`config.mk`:
```
export PLATFORM = ihp-sg13g2
export DESIGN_NAME = pixel_pack_writer
export DESIGN_NICKNAME = d
export VERILOG_FILES = /design/src/rtl/downscale_pkg.sv /design/src/rtl/sync_fifo.sv /design/src/rtl/pixel_pack_writer.sv
export SDC_FILE = /design/constraint.sdc
export NUM_CORES = 1
export LEC_CHECK = 0
export BUFFER_PORTS_ARGS = -buffer_cell sg13g2_buf_2
export CAP_MARGIN = 20
export CELL_PAD_IN_SITES_DETAIL_PLACEMENT = 0
export CELL_PAD_IN_SITES_GLOBAL_PLACEMENT = 1
export CORE_UTILIZATION = 33
export CTS_BUF_LIST = sg13g2_buf_16
export CTS_CLUSTER_DIAMETER = 40
export CTS_CLUSTER_SIZE = 6
export DETAILED_ROUTE_END_ITERATION = 10
export PLACE_DENSITY_LB_ADDON = 0.1
export SYNTH_ARGS = -nofsm -noshare
export SYNTH_HDL_FRONTEND = slang
export SYNTH_SLANG_ARGS = --single-unit
```
`constraint.sdc`:
```
create_clock -name clk -period 2.9 [get_ports clk]
set_input_delay 0.58 -clock clk [delete_from_list [all_inputs] [get_ports clk]]
set_output_delay 0.58 -clock clk [all_outputs]
set_load 0.02 [all_outputs]
```
`src/rtl/downscale_pkg.sv`:
```
// ----------------------------------------------------------------------------
// downscale_pkg
// Shared types for the downscaler output path.
//   state_e : pack-writer control states (RUN / FLUSH / DRAIN)
//   word_t  : one packed memory word (word address, 4 data lanes, byte enables)
// The word address field is sized for the widest supported pixel address
// (64-bit byte address); narrower instances zero-extend into it.
// ----------------------------------------------------------------------------
package downscale_pkg;

   typedef enum logic [1:0] {
      RUN,
      FLUSH,
      DRAIN
   } state_e;

   localparam int DEFAULT_FIFO_DEPTH = 4;
   localparam int WORD_ADDR_MAX_W    = 62;

   typedef struct packed {
      logic [WORD_ADDR_MAX_W-1:0] addr;
      logic [31:0]                data;
      logic [3:0]                 be;
   } word_t;

endpackage

```
`src/rtl/sync_fifo.sv`:
```
// ----------------------------------------------------------------------------
// sync_fifo
// Single-clock first-word-fall-through FIFO. The head entry is visible on
// head_data whenever empty is low; a push and a pop in the same cycle on a
// full FIFO are both accepted and leave the count unchanged.
//   clk, rst_n         : clock, asynchronous active-low reset
//   push, push_data    : write request and data (ignored when full without pop)
//   pop                : remove head entry (ignored when empty)
//   head_data          : current head entry
//   full, empty, count : occupancy status
// DEPTH must be a power of two, >= 2, so the pointers wrap naturally.
// ----------------------------------------------------------------------------
module sync_fifo #(
   parameter int WIDTH = 8,
   parameter int DEPTH = 4
) (
   input  logic                   clk,
   input  logic                   rst_n,
   input  logic                   push,
   input  logic [WIDTH-1:0]       push_data,
   input  logic                   pop,
   output logic [WIDTH-1:0]       head_data,
   output logic                   full,
   output logic                   empty,
   output logic [$clog2(DEPTH):0] count
);

   localparam int PTR_W = $clog2(DEPTH);
   localparam int CNT_W = PTR_W + 1;

   logic [WIDTH-1:0] mem_q [DEPTH];
   logic [PTR_W-1:0] wr_ptr_q, wr_ptr_d;
   logic [PTR_W-1:0] rd_ptr_q, rd_ptr_d;
   logic [CNT_W-1:0] count_q, count_d;
   logic             do_push, do_pop;

   assign empty     = (count_q == '0);
   assign full      = (count_q == CNT_W'(DEPTH));
   assign count     = count_q;
   assign head_data = mem_q[rd_ptr_q];

   // NOTE: every signal assigned in always_comb gets a default first, so no
   // path leaves it unassigned and no latch is inferred.
   always_comb begin
      do_pop   = pop && !empty;
      do_push  = push && (!full || do_pop);
      wr_ptr_d = wr_ptr_q;
      rd_ptr_d = rd_ptr_q;
      if (do_push) wr_ptr_d = wr_ptr_q + PTR_W'(1);
      if (do_pop)  rd_ptr_d = rd_ptr_q + PTR_W'(1);
      count_d = count_q + CNT_W'(do_push) - CNT_W'(do_pop);
   end

   // NOTE: sequential state uses non-blocking assignments so every flop
   // samples its pre-edge inputs regardless of statement order.
   always_ff @(posedge clk or negedge rst_n) begin
      if (!rst_n) begin
         wr_ptr_q <= '0;
         rd_ptr_q <= '0;
         count_q  <= '0;
      end else begin
         wr_ptr_q <= wr_ptr_d;
         rd_ptr_q <= rd_ptr_d;
         count_q  <= count_d;
      end
   end

   // NOTE: storage is deliberately not reset; entries are only observable
   // once written, because empty is derived from the reset count.
   always_ff @(posedge clk) begin
      if (do_push) mem_q[wr_ptr_q] <= push_data;
   end

endmodule

```
`src/rtl/pixel_pack_writer.sv`:
```
// ----------------------------------------------------------------------------
// pixel_pack_writer
// Packs a non-stallable stream of 8-bit output pixels into 32-bit
// little-endian memory words with byte enables, buffers them in a small FWFT
// FIFO, and drains everything on a flush pulse.
//   clk, rst_n                    : clock, asynchronous active-low reset
//   pix_valid, pix_addr, pix_data : one pixel per cycle (byte address, value)
//   flush                         : pulse; emit partial word then drain
//   mem_valid, mem_ready          : word handshake toward memory
//   mem_addr, mem_data, mem_be    : word address, packed lanes, byte enables
//   busy                          : anything pending or not in RUN
//   flushed                       : one-cycle pulse when a flush completes
//   overflow                      : sticky, a pixel or word was dropped
// ADDR_W may be at most 64.
// ----------------------------------------------------------------------------
module pixel_pack_writer
   import downscale_pkg::*;
#(
   parameter int FIFO_DEPTH = DEFAULT_FIFO_DEPTH,
   parameter int ADDR_W     = 32
) (
   input  logic              clk,
   input  logic              rst_n,
   input  logic              pix_valid,
   input  logic [ADDR_W-1:0] pix_addr,
   input  logic [7:0]        pix_data,
   input  logic              flush,
   output logic              mem_valid,
   input  logic              mem_ready,
   output logic [ADDR_W-3:0] mem_addr,
   output logic [31:0]       mem_data,
   output logic [3:0]        mem_be,
   output logic              busy,
   output logic              flushed,
   output logic              overflow
);

   localparam int WA_W  = ADDR_W - 2;
   localparam int CNT_W = $clog2(FIFO_DEPTH) + 1;

   state_e          state_q, state_d;
   logic [WA_W-1:0] buf_addr_q, buf_addr_d;
   logic [31:0]     buf_data_q, buf_data_d;
   logic [3:0]      buf_mask_q, buf_mask_d;
   logic            overflow_q, overflow_d;

   logic [WA_W-1:0] pix_waddr;
   logic [1:0]      pix_lane;
   logic [3:0]      lane_sel;
   logic            buf_empty, buf_hit;
   logic [31:0]     fresh_data, merged_data;
   logic [3:0]      merged_mask;
   logic            push_req, push, pop;
   word_t           push_word, head_word;
   logic            fifo_full, fifo_empty;
   logic [CNT_W-1:0] fifo_count;
   logic            unused_head_addr;

   function automatic word_t make_word(input logic [WA_W-1:0] addr,
                                       input logic [31:0]     data,
                                       input logic [3:0]      be);
      word_t w;
      w.addr = WORD_ADDR_MAX_W'(addr);
      w.data = data;
      w.be   = be;
      return w;
   endfunction

   assign pix_waddr = pix_addr[ADDR_W-1:2];
   assign pix_lane  = pix_addr[1:0];
   assign lane_sel  = 4'b0001 << pix_lane;
   assign buf_empty = (buf_mask_q == 4'h0);
   // An empty buffer accepts any word address.
   assign buf_hit   = buf_empty || (buf_addr_q == pix_waddr);
   assign pop       = mem_valid && mem_ready;

   // Lanes not written since the buffer was loaded read back as zero.
   always_comb begin
      fresh_data  = '0;
      merged_data = buf_empty ? '0 : buf_data_q;
      for (int k = 0; k < 4; k++) begin
         if (pix_lane == 2'(k)) begin
            fresh_data[8*k +: 8]  = pix_data;
            merged_data[8*k +: 8] = pix_data;
         end
      end
      merged_mask = buf_mask_q | lane_sel;
   end

   always_comb begin
      state_d    = state_q;
      buf_addr_d = buf_addr_q;
      buf_data_d = buf_data_q;
      buf_mask_d = buf_mask_q;
      overflow_d = overflow_q;
      push_req   = 1'b0;
      push_word  = make_word(buf_addr_q, buf_data_q, buf_mask_q);
      flushed    = 1'b0;

      case (state_q)
         RUN: begin
            if (pix_valid) begin
               if (buf_hit) begin
                  if (merged_mask == 4'hF) begin
                     // Completed word goes straight to the FIFO.
                     push_req   = 1'b1;
                     push_word  = make_word(pix_waddr, merged_data, merged_mask);
                     buf_mask_d = 4'h0;
                  end else begin
                     buf_addr_d = pix_waddr;
                     buf_data_d = merged_data;
                     buf_mask_d = merged_mask;
                  end
               end else begin
                  // Word address changed: retire the old partial word.
                  push_req   = 1'b1;
                  buf_addr_d = pix_waddr;
                  buf_data_d = fresh_data;
                  buf_mask_d = lane_sel;
               end
            end
            if (flush) state_d = FLUSH;
         end
         FLUSH: begin
            if (pix_valid) overflow_d = 1'b1;
            if (buf_empty) begin
               state_d = DRAIN;
            end else if (!fifo_full || pop) begin
               push_req   = 1'b1;
               buf_mask_d = 4'h0;
               state_d    = DRAIN;
            end
         end
         DRAIN: begin
            if (pix_valid) overflow_d = 1'b1;
            if (fifo_empty) begin
               flushed = 1'b1;
               state_d = RUN;
            end
         end
         default: state_d = RUN;
      endcase

      if (push_req && fifo_full && !pop) overflow_d = 1'b1;
      push = push_req && (!fifo_full || pop);
   end

   always_ff @(posedge clk or negedge rst_n) begin
      if (!rst_n) begin
         state_q    <= RUN;
         buf_addr_q <= '0;
         buf_data_q <= '0;
         buf_mask_q <= '0;
         overflow_q <= 1'b0;
      end else begin
         state_q    <= state_d;
         buf_addr_q <= buf_addr_d;
         buf_data_q <= buf_data_d;
         buf_mask_q <= buf_mask_d;
         overflow_q <= overflow_d;
      end
   end

   sync_fifo #(
      .WIDTH($bits(word_t)),
      .DEPTH(FIFO_DEPTH)
   ) u_fifo (
      .clk      (clk),
      .rst_n    (rst_n),
      .push     (push),
      .push_data(push_word),
      .pop      (pop),
      .head_data(head_word),
      .full     (fifo_full),
      .empty    (fifo_empty),
      .count    (fifo_count)
   );

   // Outputs are forced to zero while the FIFO is empty so that unwritten
   // storage never reaches the memory port.
   assign mem_valid = !fifo_empty;
   assign mem_addr  = fifo_empty ? '0 : head_word.addr[WA_W-1:0];
   assign mem_data  = fifo_empty ? '0 : head_word.data;
   assign mem_be    = fifo_empty ? '0 : head_word.be;
   assign busy      = (state_q != RUN) || !buf_empty || (fifo_count != '0);
   assign overflow  = overflow_q;

   // Upper word-address bits are always zero for this ADDR_W.
   assign unused_head_addr = ^head_word.addr;

endmodule

```
# After elaboration in Yosys (flattened, before gate mapping)
# Memories as Yosys holds them, arrays and structs flattened.
# Cells that the tools add are included.
# totals
ff_bits	76
mem_bits_rw	264
input_bits	45
elab_cells	103
out_inout_bits	70
n_memories	1
# memory_table
name	words	width	read_ports	rd_ports_with_merged_regs	write_ports	line	rtl
u_fifo.mem_q	4	66	1	0	1	sync_fifo.sv:31	logic [WIDTH-1:0] mem_q [DEPTH];
# op_classes
n_bitwise	1
n_shift	1
add_sub_neg	4
reduce_logical	29
muxes	44
n_eq_ne	15
# op_table
cell	n
66-bit 2-to-1 mux	4
32-bit 2-to-1 mux	4
30-bit 2-to-1 mux	3
8-bit 2-to-1 mux	8
30-bit equality test	1
4-bit 2-to-1 mux	6
1-bit 2-to-1 mux	12
2-bit != test, second input constant	6
2-bit 2-to-1 mux	4
4-bit one-hot mux with 2 select lines	1
2-bit nonzero test	4
2-bit equality test, second input constant	3
1-bit logical AND	6
2-bit one-hot mux with 3 select lines	1
3-bit AND reduction	2
1-bit logical OR	5
2-bit by 1-bit adder with 2-bit output, second input constant	2
2-bit by 1-bit equality test with 1-bit output, second input constant	2
4-bit equality test, second input constant	1
1-bit zero test	4
2-bit zero test	2
4-bit zero test	1
4-bit OR	1
4-bit AND reduction	1
other kinds (10)	10

# Longest topological paths before layout
# Gate-level depths: netlist (run 1).
# depth
ltp_word	11
ltp_mapped	11
ltp_nobuf	7

# By module
# From an unflattened synthesis (run 1), not the netlist that was laid out.
# unflattened
hier_cells	1528
hier_area_um2	40511.9
# by_module_without_submodules
mod	area_each_um2	seq_area_each_um2	n_inst	cells_each
sync_fifo	32441.5	19546.5	1	1002
pixel_pack_writer	8070.5	3380.2	1	526

# Least setup slack after synthesis (run 1)
# OpenSTA, ideal clock, no wires.
# synth_path
path_type	register -> output
start	register u_fifo.rd_ptr_q[0]
end	output port mem_data[16]
path_buffers	3
setup_slack_ps	930
required_time_ps	2320
stages_incl_launch_ff	6
arrival_time_ps	1390
cell_sequence	dfrbpq_1 -> buf_1 -> buf_1 -> buf_1 -> mux4_1 -> nor2b_1
# synth_between
elab_chain_cells	2
# synth_rtl
item	line	rtl
start: declaration	sync_fifo.sv:33	logic [PTR_W-1:0] rd_ptr_q, rd_ptr_d;
start signal: assignment	sync_fifo.sv:63	rd_ptr_q <= rd_ptr_d;
memory 4 x 66 bit	--	
32-bit 2-to-1 mux	pixel_pack_writer.sv:183	assign mem_data = fifo_empty ? '0 : head_word.data;
end: declaration	pixel_pack_writer.sv:31	output logic [31:0] mem_data,
# Every way passes these cells.

# Worst setup path after layout (run 1)
# layout_path
start	input port pix_addr[26]
end	memory u_fifo.mem_q[2][22] (netlist bit)
# layout_between
elab_chain_cells	9
word_cells_on_any_way	12
cone_classes	eq/ne: 1; mux: 8; reduce/logical: 3
# layout_rtl
item	line	rtl
start: declaration	pixel_pack_writer.sv:25	input logic [ADDR_W-1:0] pix_addr,
30-bit equality test (*)	pixel_pack_writer.sv:74	assign buf_hit = buf_empty || (buf_addr_q == pix_waddr);
1-bit logical OR (*)	pixel_pack_writer.sv:74	
1-bit 2-to-1 mux	pixel_pack_writer.sv:103	if (buf_hit) begin
1-bit 2-to-1 mux	pixel_pack_writer.sv:102	if (pix_valid) begin
1-bit one-hot mux with 2 select lines	pixel_pack_writer.sv:100	case (state_q)
1-bit logical AND	pixel_pack_writer.sv:145	push = push_req && (!fifo_full || pop);
1-bit logical AND	sync_fifo.sv:46	do_push = push && (!full || do_pop);
1-bit 2-to-1 mux	sync_fifo.sv:71	if (do_push) mem_q[wr_ptr_q] <= push_data;
1-bit 2-to-1 mux (implied by the code)	sync_fifo.sv:71	
end: declaration	sync_fifo.sv:31	
# Every way passes the cells marked *; elsewhere a longest branch is shown, timed or not.

==> reports/metrics.csv, run 1 <==
stage,metric,value,unit
timing,shortest clock period the worst path allows after layout,2.39,ns
critical_path,RR Startpoint,buf_addr_q[27],
yosys,top_reg_cell synth,sg13g2_dfrbpq_1,
global_routing,residual overflow from global routing,0,
run_status,violated checks,max-fanout violations,
yosys,cell area after synthesis,29600,um2
timing,number of slew-limit violations in the final report,0,
die,number of well-tap cells placed,0,
power_and_ir_drop,Internal Pwr Total,18.0,mW
timing,ratio of final minimum period to clock period,82.3,%
yosys,mux cell area share after synthesis,26.7,%
yosys,number of library cell types mapped by synthesis,34,
power_and_ir_drop,standby leakage power,3440,nW
die,DIE AREA,112000,um2
cells_and_area,"most common cell after layout, fill and taps aside",sg13g2_dfrbpq_1,
critical_path,capturing element type of the critical path,flip-flop,
clock_network,clock net sink count,340,
clock_network,deepest clock path buffer count,3,
clock_network,clock tree from TritonCTS,built,
die,Std-Cell Rows,78,
power_and_ir_drop,power share of the clock group,34.1,%
yosys,fraction of the yosys area taken by sequential cells,56.2,%
drt,via count of the routed design,9940,
clock_network,total of cells resized after clock tree synthesis,0,
yosys,XOR/XNOR Fraction of Synth Area,1.66,%
timing,number of max-fanout violations in the final report,1,
timing,unrepaired setup endpoints after global routing,no,
run,Max-cap violations,0,
critical_path,first element of the critical path,pix_addr[26],
yosys,Synthesis Warnings,1,
critical_path,depth of the worst register-to-register path,9,
yosys,post-synth top area share,56.2,%
power_and_ir_drop,worst supply voltage drop on vdd,16800,uV
drt,average wire per cell in the routed design,33.9,um
timing,highest clock rate,419,MHz
yosys,top area cells in the synthesized netlist,"sg13g2_dfrbpq_1 56%, sg13g2_mux2_1 18%, sg13g2_mux4_1 8.5%",
power_and_ir_drop,switching power,5.30,mW
yosys,Compound-Gate Fraction of Synth Area,4.24,%
cells_and_area,Final Net Count,1708,
yosys,post-synthesis cell count,1166,
timing,number of setup violations in the final report,0,
yosys,Syn Area/Cell,25.4,um2
critical_path,crit path launch type,input port,
timing,final worst hold slack,0.308,ns
critical_path,Worst Setup Path Type,in -> reg,
cells_and_area,"commonest non-fill, non-tap cells in the layout","340 x sg13g2_dfrbpq_1, 295 x sg13g2_mux2_1, 264 x sg13g2_tiehi",
run_status,status,"complete, but fails checks",
critical_path,maximum fanout encountered on the critical timing path,8,
critical_path,setup slack of the worst register-to-register path,0.55,ns
clock_network,Clock Root Buffer,sg13g2_buf_16,
die,number of top-level pins,115,
die,core area,88200,um2
global_routing,GRT Util Overall,6.94,%
place,Final GP Congestion,0.465,
yosys,number of synthesized register bits,340,
drt,initial DRC count,370,
critical_path,Critical Path Max Stage Delay,0.44,ns
power_and_ir_drop,Sw Share,22.8,%
timing,clock skew,0.00943,ns
place,HPWL Detailed,43400,um
clock_network,maximum level of the CTS H-tree,4,
die,overall die width,335,um
die,initial core utilization,33.6,%
drt,count of nets left with antenna violations after detail routing,0,
global_routing,number of antenna violations at the first check in global routing,0,
die,Die Y-Extent,335,um
critical_path,crit path cell chain,buf_2 -> xor2_1 -> nor4_1 -> nand4_1 -> o21ai_1 -> buf_2 -> nand3_1 -> buf_1 -> o21ai_1 -> mux2_1,
clock_network,worst skew pair latency,0.33,ns
power_and_ir_drop,portion of total power attributed to sequential cells,41.9,%
critical_path,worst setup path end,u_fifo.mem_q[2][22],
global_routing,first-pass GRT wire length,88200,um
yosys,cell taking the most area after synthesis,sg13g2_dfrbpq_1,
cells_and_area,Finished Core Util,42.9,%
clock_network,Clock Pin Slew Worst Setup and Hold Paths,0.02,ns
global_routing,pin count of the biggest net entering global routing,17,
timing,final count of hold timing violations,0,
cells_and_area,share of final-layout standard cells stronger than drive strength 1,18.0,%
power_and_ir_drop,total power per unit cell area,616,nW/um2
global_routing,number of global-route vias before repair,11307,
critical_path,r2r endpoint,u_fifo.mem_q[2][22],
drt,drt drc,0,
cells_and_area,synthesis-to-layout area growth,27.5,%
critical_path,required time of the worst setup path,3.10,ns
timing,worst relative slew slack,77.7,%
drt,routed via count divided by cell count,5.73,
cells_and_area,diodes inserted,0,
hold_path,class of the tightest hold or removal check,reg -> reg,
place,Port Buf Inserts,114,
yosys,simple-gate share of the synthesized area,5.54,%
yosys,largest family of logic cells by synthesized area,multiplexers,
drt,drt first pass iters,4,
timing,transition time at the pin with the least slew margin,0.559,ns
drt,aggregate routed wire length,58900,um
critical_path,"Max stage delay cell, worst path",sg13g2_nand4_1,
clock_network,number of CTS-inserted buffers,107,
power_and_ir_drop,proportion of power drawn by combinational gates,23.9,%
critical_path,crit path DAT,2.59,ns
[power by group through the flow]
stage / clock [mW] / sequential (mW) / combinational (mW)
6_report: 7.95 / 9.76 / 5.57
5_1_grt: 8.25 / 9.96 / 6.08
3_3_place_gp: 0 / 9.81 / 5.67
3_5_place_dp: 0 / 9.83 / 5.67
4_1_cts: 8.02 / 9.79 / 5.71
2_1_floorplan: 0 / 9.33 / 4.76
[cell usage after synthesis, types with 7 or more instances]
cell type,number
sg13g2_dfrbpq_1,340
sg13g2_mux2_1,295
sg13g2_nor2b_1,87
sg13g2_o21ai_1,72
sg13g2_mux4_1,66
sg13g2_a21o_1,37
sg13g2_buf_1,36
sg13g2_buf_4,32
sg13g2_xor2_1,30
sg13g2_buf_2,26
sg13g2_buf_8,26
sg13g2_and3_1,19
sg13g2_inv_1,16
sg13g2_nand2_1,11
sg13g2_nor4_1,11
sg13g2_nand3_1,8
sg13g2_a21oi_1,7
[worst min path at each step]
stage | slack (ns) | start | cells past startpoint | endpoint
4_1_cts | 0.31 | buf_data_q[23] | 1 | buf_data_q[23]
2_1_floorplan | 0.29 | buf_data_q[10] | 1 | buf_data_q[10]
6_report | 0.31 | buf_data_q[23] | 1 | buf_data_q[23]
3_5_place_dp | 0.30 | buf_data_q[23] | 1 | buf_data_q[23]
5_1_grt | 0.32 | u_fifo.mem_q[0][64] | 1 | u_fifo.mem_q[0][64]
3_3_place_gp | 0.30 | buf_data_q[23] | 1 | buf_data_q[23]
[logic make-up after synthesis]
family / count (synthesis)
other: 1
buffers and inverters: 136
flip-flops: 340
multiplexers: 364
XOR/XNOR: 34
AO/OA/AOI/OAI: 121
AND/OR/NAND/NOR: 170
[critical path: cells and delay by family]
| family | cells | cell delay [ns] |
|---|---|---|
| mux | 1 | 0.17 |
| compound gates | 2 | 0.49 |
| buf+inv | 3 | 0.42 |
| simple gates | 3 | 0.82 |
| xor+xnor | 1 | 0.11 |
[layout make-up]
type	instances	area [um2]
clock buffers	113	5130
clock inverters	69	515
fillers	5129	50400
inverters	16	87.1
multi-input cells	689	11300
flip-flops and latches	340	16700
tie cells	264	1920
repair buffers	245	2180
[metrics by stage]
| step | TNS, ns | setup slack (ns) | area, um2 | cells | power (mW) |
|---|---|---|---|---|---|
| floorplan | 0 | 0.930 | 31600 | 1429 | 14.1 |
| global placement | -4.35 | -0.0891 | 32100 | 1552 | 15.5 |
| detailed placement | -3.87 | -0.0914 | 32100 | 1552 | 15.5 |
| CTS | 0 | 0.220 | 37800 | 1734 | 23.5 |
| global route | 0 | 0.265 | 37800 | 1736 | 24.3 |
| finish | 0 | 0.513 | 37800 | 1736 | 23.3 |
[routing by layer]
metal	wire length [um]	GRT usage, %	up-vias
Metal5	0	0	-
Metal4	521	0	0
Metal3	28600	12.2	50
Metal2	29800	15.9	4537
Metal1	-	-	5353
[state kept, by name, indices dropped and copies added (netlist names)]
name	cells
state_q	2
buf_data_q	32
buf_mask_q	4
overflow	1
u_fifo.wr_ptr_q	2
buf_addr_q	30
u_fifo.mem_q	264
u_fifo.rd_ptr_q	2
u_fifo.count	3
[what timing repair did]
item                                   in CTS  in global routing
setup endpoints to repair                   0                 30
setup buffers                               0                  2
endpoints found under the hold margin       0                  0
hold buffers                                0                  0
No activity file was read; power rests on OpenSTA's default activity.
==> run 2, diff against run 1 <==
- ABC_AREA: default -> 1
- clock period: 2.9 -> 1.93 ns (I/O delays scaled with it)
==> run 2 against run 1 <==
Against the previous run:
- the flow still finishes with violations (max-fanout violations)
- sequential power is 53% higher
- worst setup slack got worse by 0.38 ns
- die area up 7.4%
- clock-buffer cell count is 16 higher
- cell count increased by 65%
- design area up 17%
- non-clock buffer count up 219
- critical endpoint is now mem_data[19]
==> reports/metrics.csv, run 2 <==
stage,metric,value,unit,change
timing,number of setup violations in the final report,0,,unchanged
drt,wire length on Metal3,36500,um,+28%
critical_path,maximum fanout encountered on the critical timing path,7,,-1
die,Die Y-Extent,347,um,+3.6%
place,Port Buf Inserts,114,,unchanged
yosys,simple-gate share of the synthesized area,17.0,%,+11 points
timing,clock skew,0.0151,ns,+0.00563 ns
critical_path,most frequent cell on the critical path,sg13g2_buf_8,,
die,DIE AREA,120000,um2,+7.4%
drt,routed via count divided by cell count,5.33,,-6.9%
clock_network,clock net sink count,340,,unchanged
cells_and_area,number of flip-flops in the largest register,264,,unchanged
critical_path,crit path cell chain,buf_8 -> buf_8 -> buf_8 -> buf_8 -> buf_4 -> buf_8 -> nand2b_1 -> nand3_1 -> a21oi_2 -> buf_2,,
run,Max-cap violations,0,,unchanged
die,number of top-level pins,115,,unchanged
yosys,Compound-Gate Fraction of Synth Area,19.5,%,+15 points
clock_network,maximum level of the CTS H-tree,4,,unchanged
hold_path,class of the tightest hold or removal check,in -> reg,,
clock_network,clock tree from TritonCTS,built,,
yosys,cell area after synthesis,32100,um2,+8.3%
yosys,fraction of the yosys area taken by sequential cells,51.9,%,-4.3 points
drt,count of nets left with antenna violations after detail routing,0,,unchanged
timing,shortest clock period the worst path allows after layout,1.79,ns,
global_routing,Metal3 Resource Use GR,14.8,%,+2.6 points
yosys,top_reg_cell synth,sg13g2_dfrbpq_1,,
critical_path,Worst Setup Path Type,reg -> out,,
place,instance count after placement with tap cells included,2648,,+71%
yosys,top area cells in the synthesized netlist,"sg13g2_dfrbpq_1 52%, sg13g2_o21ai_1 8.6%, sg13g2_a21oi_1 7.6%",,
yosys,number of synthesized register bits,340,,unchanged
die,Std-Cell Rows,82,,+5.1%
global_routing,pin count of the biggest net entering global routing,17,,unchanged
place,HPWL Detailed,57500,um,+32%
critical_path,first element of the critical path,u_fifo.rd_ptr_q[0],,
cells_and_area,"commonest non-fill, non-tap cells in the layout","337 x sg13g2_dfrbpq_1, 304 x sg13g2_o21ai_1, 289 x sg13g2_nand2_1",,
cells_and_area,largest register by flop count,u_fifo.mem_q,,
place,placed instance area,37300,um2,+16%
cells_and_area,diodes inserted,0,,unchanged
critical_path,"Max stage delay cell, worst path",sg13g2_dfrbpq_2,,
critical_path,Critical Path Max Stage Delay,0.19,ns,-0.25 ns
yosys,post-synthesis cell count,2100,,+80%
yosys,mux cell area share after synthesis,0,%,-27 points
global_routing,GRT Util Overall,8.14,%,+1.2 points
timing,unrepaired setup endpoints after global routing,yes,,
cells_and_area,"most common cell after layout, fill and taps aside",sg13g2_dfrbpq_1,,
place,Final GP Congestion,0.476,,+2.3%
timing,ratio of final minimum period to clock period,92.9,%,
clock_network,worst skew pair latency,0.35,ns,+0.02 ns
yosys,Synthesis Warnings,1,,unchanged
die,core area,96600,um2,+9.5%
drt,average wire per cell in the routed design,26.0,um,-23%
die,initial core utilization,33.2,%,-0.39 points
global_routing,global-route layer with the greatest usage,Metal2,,
yosys,XOR/XNOR Fraction of Synth Area,1.18,%,-0.49 points
yosys,leading post-synthesis cells by instance count,"340 x sg13g2_dfrbpq_1, 304 x sg13g2_o21ai_1, 291 x sg13g2_nand2_1, 268 x sg13g2_a21oi_1, 211 x sg13g2_nor2_1",,
run_status,violated checks,max-fanout violations,,
drt,Metal2 Wirelength,37300,um,+25%
clock_network,post-cts hold buffer count,0,,unchanged
drt,initial DRC count,614,,+66%
drt,Routed Metal4 length,815,um,+56%
cells_and_area,Fillers,5824,,+14%
cells_and_area,cell area after layout,44300,um2,+17%
clock_network,deepest clock path buffer count,3,,unchanged
global_routing,Metal2 Resource Use GR,18.0,%,+2.1 points
yosys,most repeated cell in the gate-level netlist after synthesis,sg13g2_dfrbpq_1,,
yosys,number of library cell types mapped by synthesis,30,,-12%
drt,aggregate routed wire length,74600,um,+27%
timing,number of slew-limit violations in the final report,0,,unchanged
critical_path,crit path launch type,flip-flop,,
power_and_ir_drop,standby leakage power,3610,nW,+4.8%
hold_path,start point of the worst min-delay path,pix_addr[16],,
cells_and_area,Largest regs,"u_fifo.mem_q x264, buf_data_q x32, buf_addr_q x30",,
critical_path,RR Startpoint,buf_addr_q[1],,
drt,via count of the routed design,15280,,+54%
power_and_ir_drop,total power per unit cell area,898,nW/um2,+46%
clock_network,number of CTS-inserted buffers,117,,+9.3%
critical_path,number of buffer and inverter stages on the critical path,7,,+4
power_and_ir_drop,worst supply voltage drop on vdd,20900,uV,+24%
drt,drt first pass iters,5,,+1
drt,drt drc,0,,unchanged
cells_and_area,synthesis-to-layout area growth,38.0,%,
timing,worst relative slew slack,88.6,%,+11 points
clock_network,Clock Root Buffer,sg13g2_buf_16,,
timing,final worst hold slack,0.227,ns,-0.0810 ns
cells_and_area,share of final-layout standard cells stronger than drive strength 1,19.7,%,+1.6 points
yosys,largest family of logic cells by synthesized area,compound AO/OA/AOI/OAI gates,,
timing,highest clock rate,558,MHz,
die,overall die width,347,um,+3.6%
timing,transition time at the pin with the least slew margin,0.286,ns,-0.273 ns
cells_and_area,number of standard cells in the final layout excluding fillers,2866,,+65%
global_routing,number of antenna violations at the first check in global routing,0,,unchanged
yosys,post-synth top area share,51.9,%,-4.3 points
run_status,status,"complete, but fails checks",,
global_routing,number of global-route vias before repair,16199,,+43%
timing,number of max-fanout violations in the final report,1,,unchanged
critical_path,Worst path top cell family by delay,buffers and inverters,,
global_routing,residual overflow from global routing,0,,unchanged
cells_and_area,Final Net Count,2820,,+65%
timing,final count of hold timing violations,0,,unchanged
critical_path,capturing element type of the critical path,output pin,,
critical_path,crit path DAT,1.41,ns,-1.18 ns
yosys,cell taking the most area after synthesis,sg13g2_dfrbpq_1,,
critical_path,required time of the worst setup path,1.54,ns,-1.56 ns
die,number of well-tap cells placed,0,,unchanged
yosys,Syn Area/Cell,15.3,um2,-40%
clock_network,Clock Pin Slew Worst Setup and Hold Paths,0.02,ns,about the same
global_routing,first-pass GRT wire length,113000,um,+29%
global_routing,Metal4 layer usage reported by global route,0.00700,%,+0.0070 points
[run 2: cell types whose count changed after synthesis, moves of 27 or more]
cell,delta
sg13g2_nand2_1,+280
sg13g2_nand3_1,+65
sg13g2_o21ai_1,+232
sg13g2_a21oi_2,+31
sg13g2_mux4_1,-66
sg13g2_inv_1,+185
sg13g2_a21oi_1,+261
sg13g2_mux2_1,-295
sg13g2_nor2b_1,-85
sg13g2_nor2_1,+205
sg13g2_buf_1,+39
sg13g2_nand2b_1,+95
sg13g2_xor2_1,-27
[run 2: through the flow]
stage	power, mW	setup TNS, ns	util, %	setup slack [ns]
floorplan	21.3	0	-	0.292
CTS	40.0	0	45.5	0.00312
global placement	26.0	-33.96	38.6	-0.221
global route	42.0	-1.06	45.9	-0.0375
detailed placement	26.1	-41.68	38.6	-0.471
finish	39.8	0	45.9	0.137
[run 2: path summary, 6_finish.rpt]
path	end	slack [ns]	cells past startpoint
max in group asynchronous	buf_data_q[15]	1.01	3
worst min-delay path	buf_addr_q[14]	0.23	3
worst max-delay path	mem_data[19]	0.14	10
worst max register to register	u_fifo.mem_q[2][39]	0.17	18
min in group asynchronous	buf_addr_q[6]	0.37	1
worst min register to register	overflow	0.28	1
[run 2: worst min-delay path: stages]
cell	delay [ns]
sg13g2_buf_2	0.07
sg13g2_nor2_1	0.06
sg13g2_a21oi_1	0.03
[run 2: cell type report]
class / instances / area [um2] / share of cell area, %
inverters: 211 / 1190 / 2.69
flip-flops and latches: 340 / 16700 / 37.6
clock inverters: 81 / 664 / 1.50
tie cells: 264 / 1920 / 4.33
clock buffers: 129 / 5850 / 13.2
repair buffers: 464 / 5850 / 13.2
multi-input cells: 1377 / 12200 / 27.5
[run 2: cell families (layout without fill, tap and decap cells)]
logic type	count (synthesis)	in the layout
xor gates and xnor gates	26	26
and+or+nand+nor	697	697
other	1	264
AOI/OAI and AO/OA	654	654
DFF	340	340
buffers and inverters	382	885
[run 2: timing repair]
| item | CTS | global route |
|---|---|---|
| setup endpoints to repair | 57 | 284 |
| pin swaps | 4 | 18 |
| setup buffers | 3 | 9 |
| resized for setup | 26 | 56 |
| hold endpoints to repair | 0 | 0 |
[run 2: routing by layer]
layer,vias to the layer above,share of wire [%]
Metal5,-,0
Metal4,0,1.1
Metal3,129,49
Metal2,6826,50
Metal1,8325,-
[run 2: where the power goes]
| part | internal (mW) | total [mW] | switching [mW] |
|---|---|---|---|
| sequential | 13.9 | 14.9 | 1.02 |
| combinational | 4.72 | 11.2 | 6.52 |
| clock | 9.92 | 13.6 | 3.68 |
==> run 3, diff against run 2 <==
- CORE_MARGIN: default -> 24
- clock period: 1.93 -> 1.7 ns (I/O delays scaled with it)
==> run 3 against run 2 <==
Against the previous run:
- the run still ends with max-fanout violations unresolved
- global-route usage shrank 0.63 points
- worst setup slack lost 0.11 ns
- clock skew shrank 0.0082 ns
- clock-buffer cell count shrank 16
==> reports/metrics.csv, run 3 (same netlist as run 2, synthesis figures left out) <==
stage,metric,value,unit,change
drt,average wire per cell in the routed design,26.3,um,+0.91%
cells_and_area,"most common cell after layout, fill and taps aside",sg13g2_dfrbpq_1,,
cells_and_area,Final Net Count,2848,,+0.99%
place,HPWL Detailed,57100,um,-0.72%
place,Port Buf Inserts,114,,unchanged
drt,via count of the routed design,15238,,-0.27%
die,initial core utilization,33.6,%,+0.41 points
clock_network,maximum level of the CTS H-tree,4,,unchanged
timing,unrepaired setup endpoints after global routing,yes,,
critical_path,"Max stage delay cell, worst path",sg13g2_dfrbpq_2,,
drt,Metal2 Wirelength,37400,um,+0.37%
run_status,status,"complete, but fails checks",,
critical_path,Worst Setup Path Type,reg -> reg,,
timing,number of setup violations in the final report,0,,unchanged
timing,transition time at the pin with the least slew margin,0.252,ns,-0.0336 ns
critical_path,crit path DAT,1.89,ns,+0.48 ns
clock_network,worst skew pair latency,0.34,ns,about the same
cells_and_area,number of standard cells in the final layout excluding fillers,2872,,+0.21%
global_routing,number of antenna violations at the first check in global routing,0,,unchanged
critical_path,depth of the worst register-to-register path,14,,-4
critical_path,Critical Path Max Stage Delay,0.19,ns,about the same
critical_path,Worst path top cell family by delay,simple AND/OR/NAND/NOR gates,,
timing,number of max-fanout violations in the final report,1,,unchanged
cells_and_area,synthesis-to-layout area growth,43.4,%,
place,Final GP Congestion,0.488,,+2.6%
drt,routed via count divided by cell count,5.31,,-0.48%
timing,clock skew,0.00684,ns,-0.00822 ns
power_and_ir_drop,Total Power Consumption,45.1,mW,+13%
run_status,violated checks,max-fanout violations,,
timing,highest clock rate,598,MHz,
critical_path,number of buffer and inverter stages on the critical path,3,,-4
die,Std-Cell Rows,81,,-1.2%
critical_path,crit path cell chain,xnor2_1 -> nand2_1 -> nor2_1 -> nand2_1 -> nor2_2 -> nand2_2 -> nand2_2 -> nand3_1 -> buf_8 -> buf_16 -> buf_16 -> a21oi_2 -> nor2_1 -> a21oi_1,,
drt,drt drc,0,,unchanged
timing,shortest clock period the worst path allows after layout,1.67,ns,
drt,aggregate routed wire length,75400,um,+1.1%
die,core area,95400,um2,-1.2%
cells_and_area,diodes inserted,0,,unchanged
critical_path,RR Startpoint,buf_addr_q[23],,
timing,worst relative slew slack,89.9,%,+1.3 points
drt,wire length on Metal3,37300,um,+2.1%
die,Die Y-Extent,360,um,+3.7%
critical_path,setup slack of the worst register-to-register path,0.03,ns,-0.14 ns
cells_and_area,share of final-layout standard cells stronger than drive strength 1,27.4,%,+7.7 points
die,number of well-tap cells placed,0,,unchanged
timing,number of slew-limit violations in the final report,0,,unchanged
clock_network,Clock Pin Slew Worst Setup and Hold Paths,0.02,ns,about the same
global_routing,first-pass GRT wire length,111000,um,-1.8%
die,overall die width,360,um,+3.7%
timing,final worst hold slack,0.190,ns,-0.0367 ns
clock_network,post-cts hold buffer count,0,,unchanged
cells_and_area,Finished Core Util,48.2,%,+2.4 points
critical_path,maximum fanout encountered on the critical timing path,8,,+1
cells_and_area,largest register by flop count,u_fifo.mem_q,,
clock_network,number of CTS-inserted buffers,112,,-4.3%
hold_path,start point of the worst min-delay path,pix_addr[14],,
clock_network,clock tree from TritonCTS,built,,
timing,ratio of final minimum period to clock period,98.4,%,
critical_path,crit path launch type,flip-flop,,
power_and_ir_drop,worst supply voltage drop on vdd,12000,uV,-43%
global_routing,residual overflow from global routing,0,,unchanged
global_routing,number of global-route vias before repair,16080,,-0.73%
cells_and_area,Largest regs,"u_fifo.mem_q x264, buf_data_q x32, buf_addr_q x30",,
place,instance count after placement with tap cells included,2659,,+0.42%
hold_path,class of the tightest hold or removal check,in -> reg,,
clock_network,Clock Root Buffer,sg13g2_buf_16,,
critical_path,r2r endpoint,u_fifo.mem_q[1][6],,
hold_path,Cells on Worst Hold Path,3,,unchanged
cells_and_area,area of combinational cells with multiple inputs,13000,um2,+6.7%
clock_network,clock net sink count,340,,unchanged
drt,drt first pass iters,4,,-1
critical_path,required time of the worst setup path,1.92,ns,+0.38 ns
drt,Routed Metal4 length,746,um,-8.5%
run,Max-cap violations,0,,unchanged
cells_and_area,Fillers,5658,,-2.9%
die,DIE AREA,129000,um2,+7.6%
cells_and_area,number of flip-flops in the largest register,264,,unchanged
drt,count of nets left with antenna violations after detail routing,0,,unchanged
power_and_ir_drop,standby leakage power,3450,nW,-4.3%
timing,final count of hold timing violations,0,,unchanged
cells_and_area,Reg area,16700,um2,about the same
global_routing,pin count of the biggest net entering global routing,17,,unchanged
power_and_ir_drop,total power per unit cell area,981,nW/um2,+9.2%
critical_path,capturing element type of the critical path,flip-flop,,
cells_and_area,"commonest non-fill, non-tap cells in the layout","331 x sg13g2_dfrbpq_1, 304 x sg13g2_o21ai_1, 264 x sg13g2_tiehi",,
clock_network,deepest clock path buffer count,3,,unchanged
global_routing,GRT Util Overall,7.52,%,-0.63 points
drt,initial DRC count,547,,-11%
hold_path,endpoint of the worst hold path,buf_addr_q[12],,
die,number of top-level pins,115,,unchanged
run 3: cell count changes in the layout (fill, tap and decap cells not counted), sizes merged:
cell and delta:
buf +17, inv -11
run 3: power breakdown:
group	total, mW	internal (mW)	switching, mW
clock network	13.7	9.86	3.86
registers	17.0	15.8	1.20
logic	14.4	6.56	7.85
total	45.1	32.2	12.9
run 3: per-layer routing:
layer   vias to the layer above  global-route usage [%]  part of all wire (%)
Metal5                        -                       0                0.0093
Metal4                        2                       0                  0.99
Metal3                      129                    14.0                    49
Metal2                     6773                    16.2                    50
Metal1                     8334                       -                     -
run 3: per-stage QoR:
stage | worst slack, ns | cell area (um2) | TNS (ns)
6_report | 0.0273 | 46000 | 0
3_3_place_gp | -0.401 | 37000 | -93.59
2_1_floorplan | 0.108 | 34000 | 0
4_1_cts | 0.00441 | 43100 | 0
3_5_place_dp | -0.516 | 37000 | -100.09
5_1_grt | -0.128 | 46000 | -11.67
run 3: how the worst max path moves through the flow:
| stage | startpoint | slack (ns) | cells past startpoint | end |
|---|---|---|---|---|
| 6_report | buf_addr_q[23] | 0.03 | 14 | u_fifo.mem_q[1][6] |
| 5_1_grt | buf_addr_q[23] | -0.13 | 14 | u_fifo.mem_q[1][23] |
| 4_1_cts | u_fifo.rd_ptr_q[0] | 0.004 | 7 | mem_addr[20] |
| 3_5_place_dp | pix_addr[22] | -0.52 | 17 | u_fifo.mem_q[1][29] |
| 3_3_place_gp | pix_addr[22] | -0.40 | 16 | u_fifo.mem_q[3][14] |
| 2_1_floorplan | pix_addr[1] | 0.11 | 14 | u_fifo.mem_q[3][45] |
run 3: tightest hold or removal path, stage by stage:
cell            delay, ns
sg13g2_buf_2         0.06
sg13g2_nor2_1        0.04
sg13g2_a21oi_1       0.03
run 3: cell type report:
type / count / share of cell area [%]
flip-flops and latches: 340 / 36.2
multi-input cells: 1377 / 28.2
repair buffers: 497 / 16.4
clock buffers: 113 / 11.1
tie cells: 264 / 4.16
inverters: 211 / 2.63
clock inverters: 70 / 1.21
run 3: timing repair:
action,CTS,global route
setup buffers,8,26
resized for setup,84,389
pin swaps,25,125
endpoints found under the setup margin,364,362
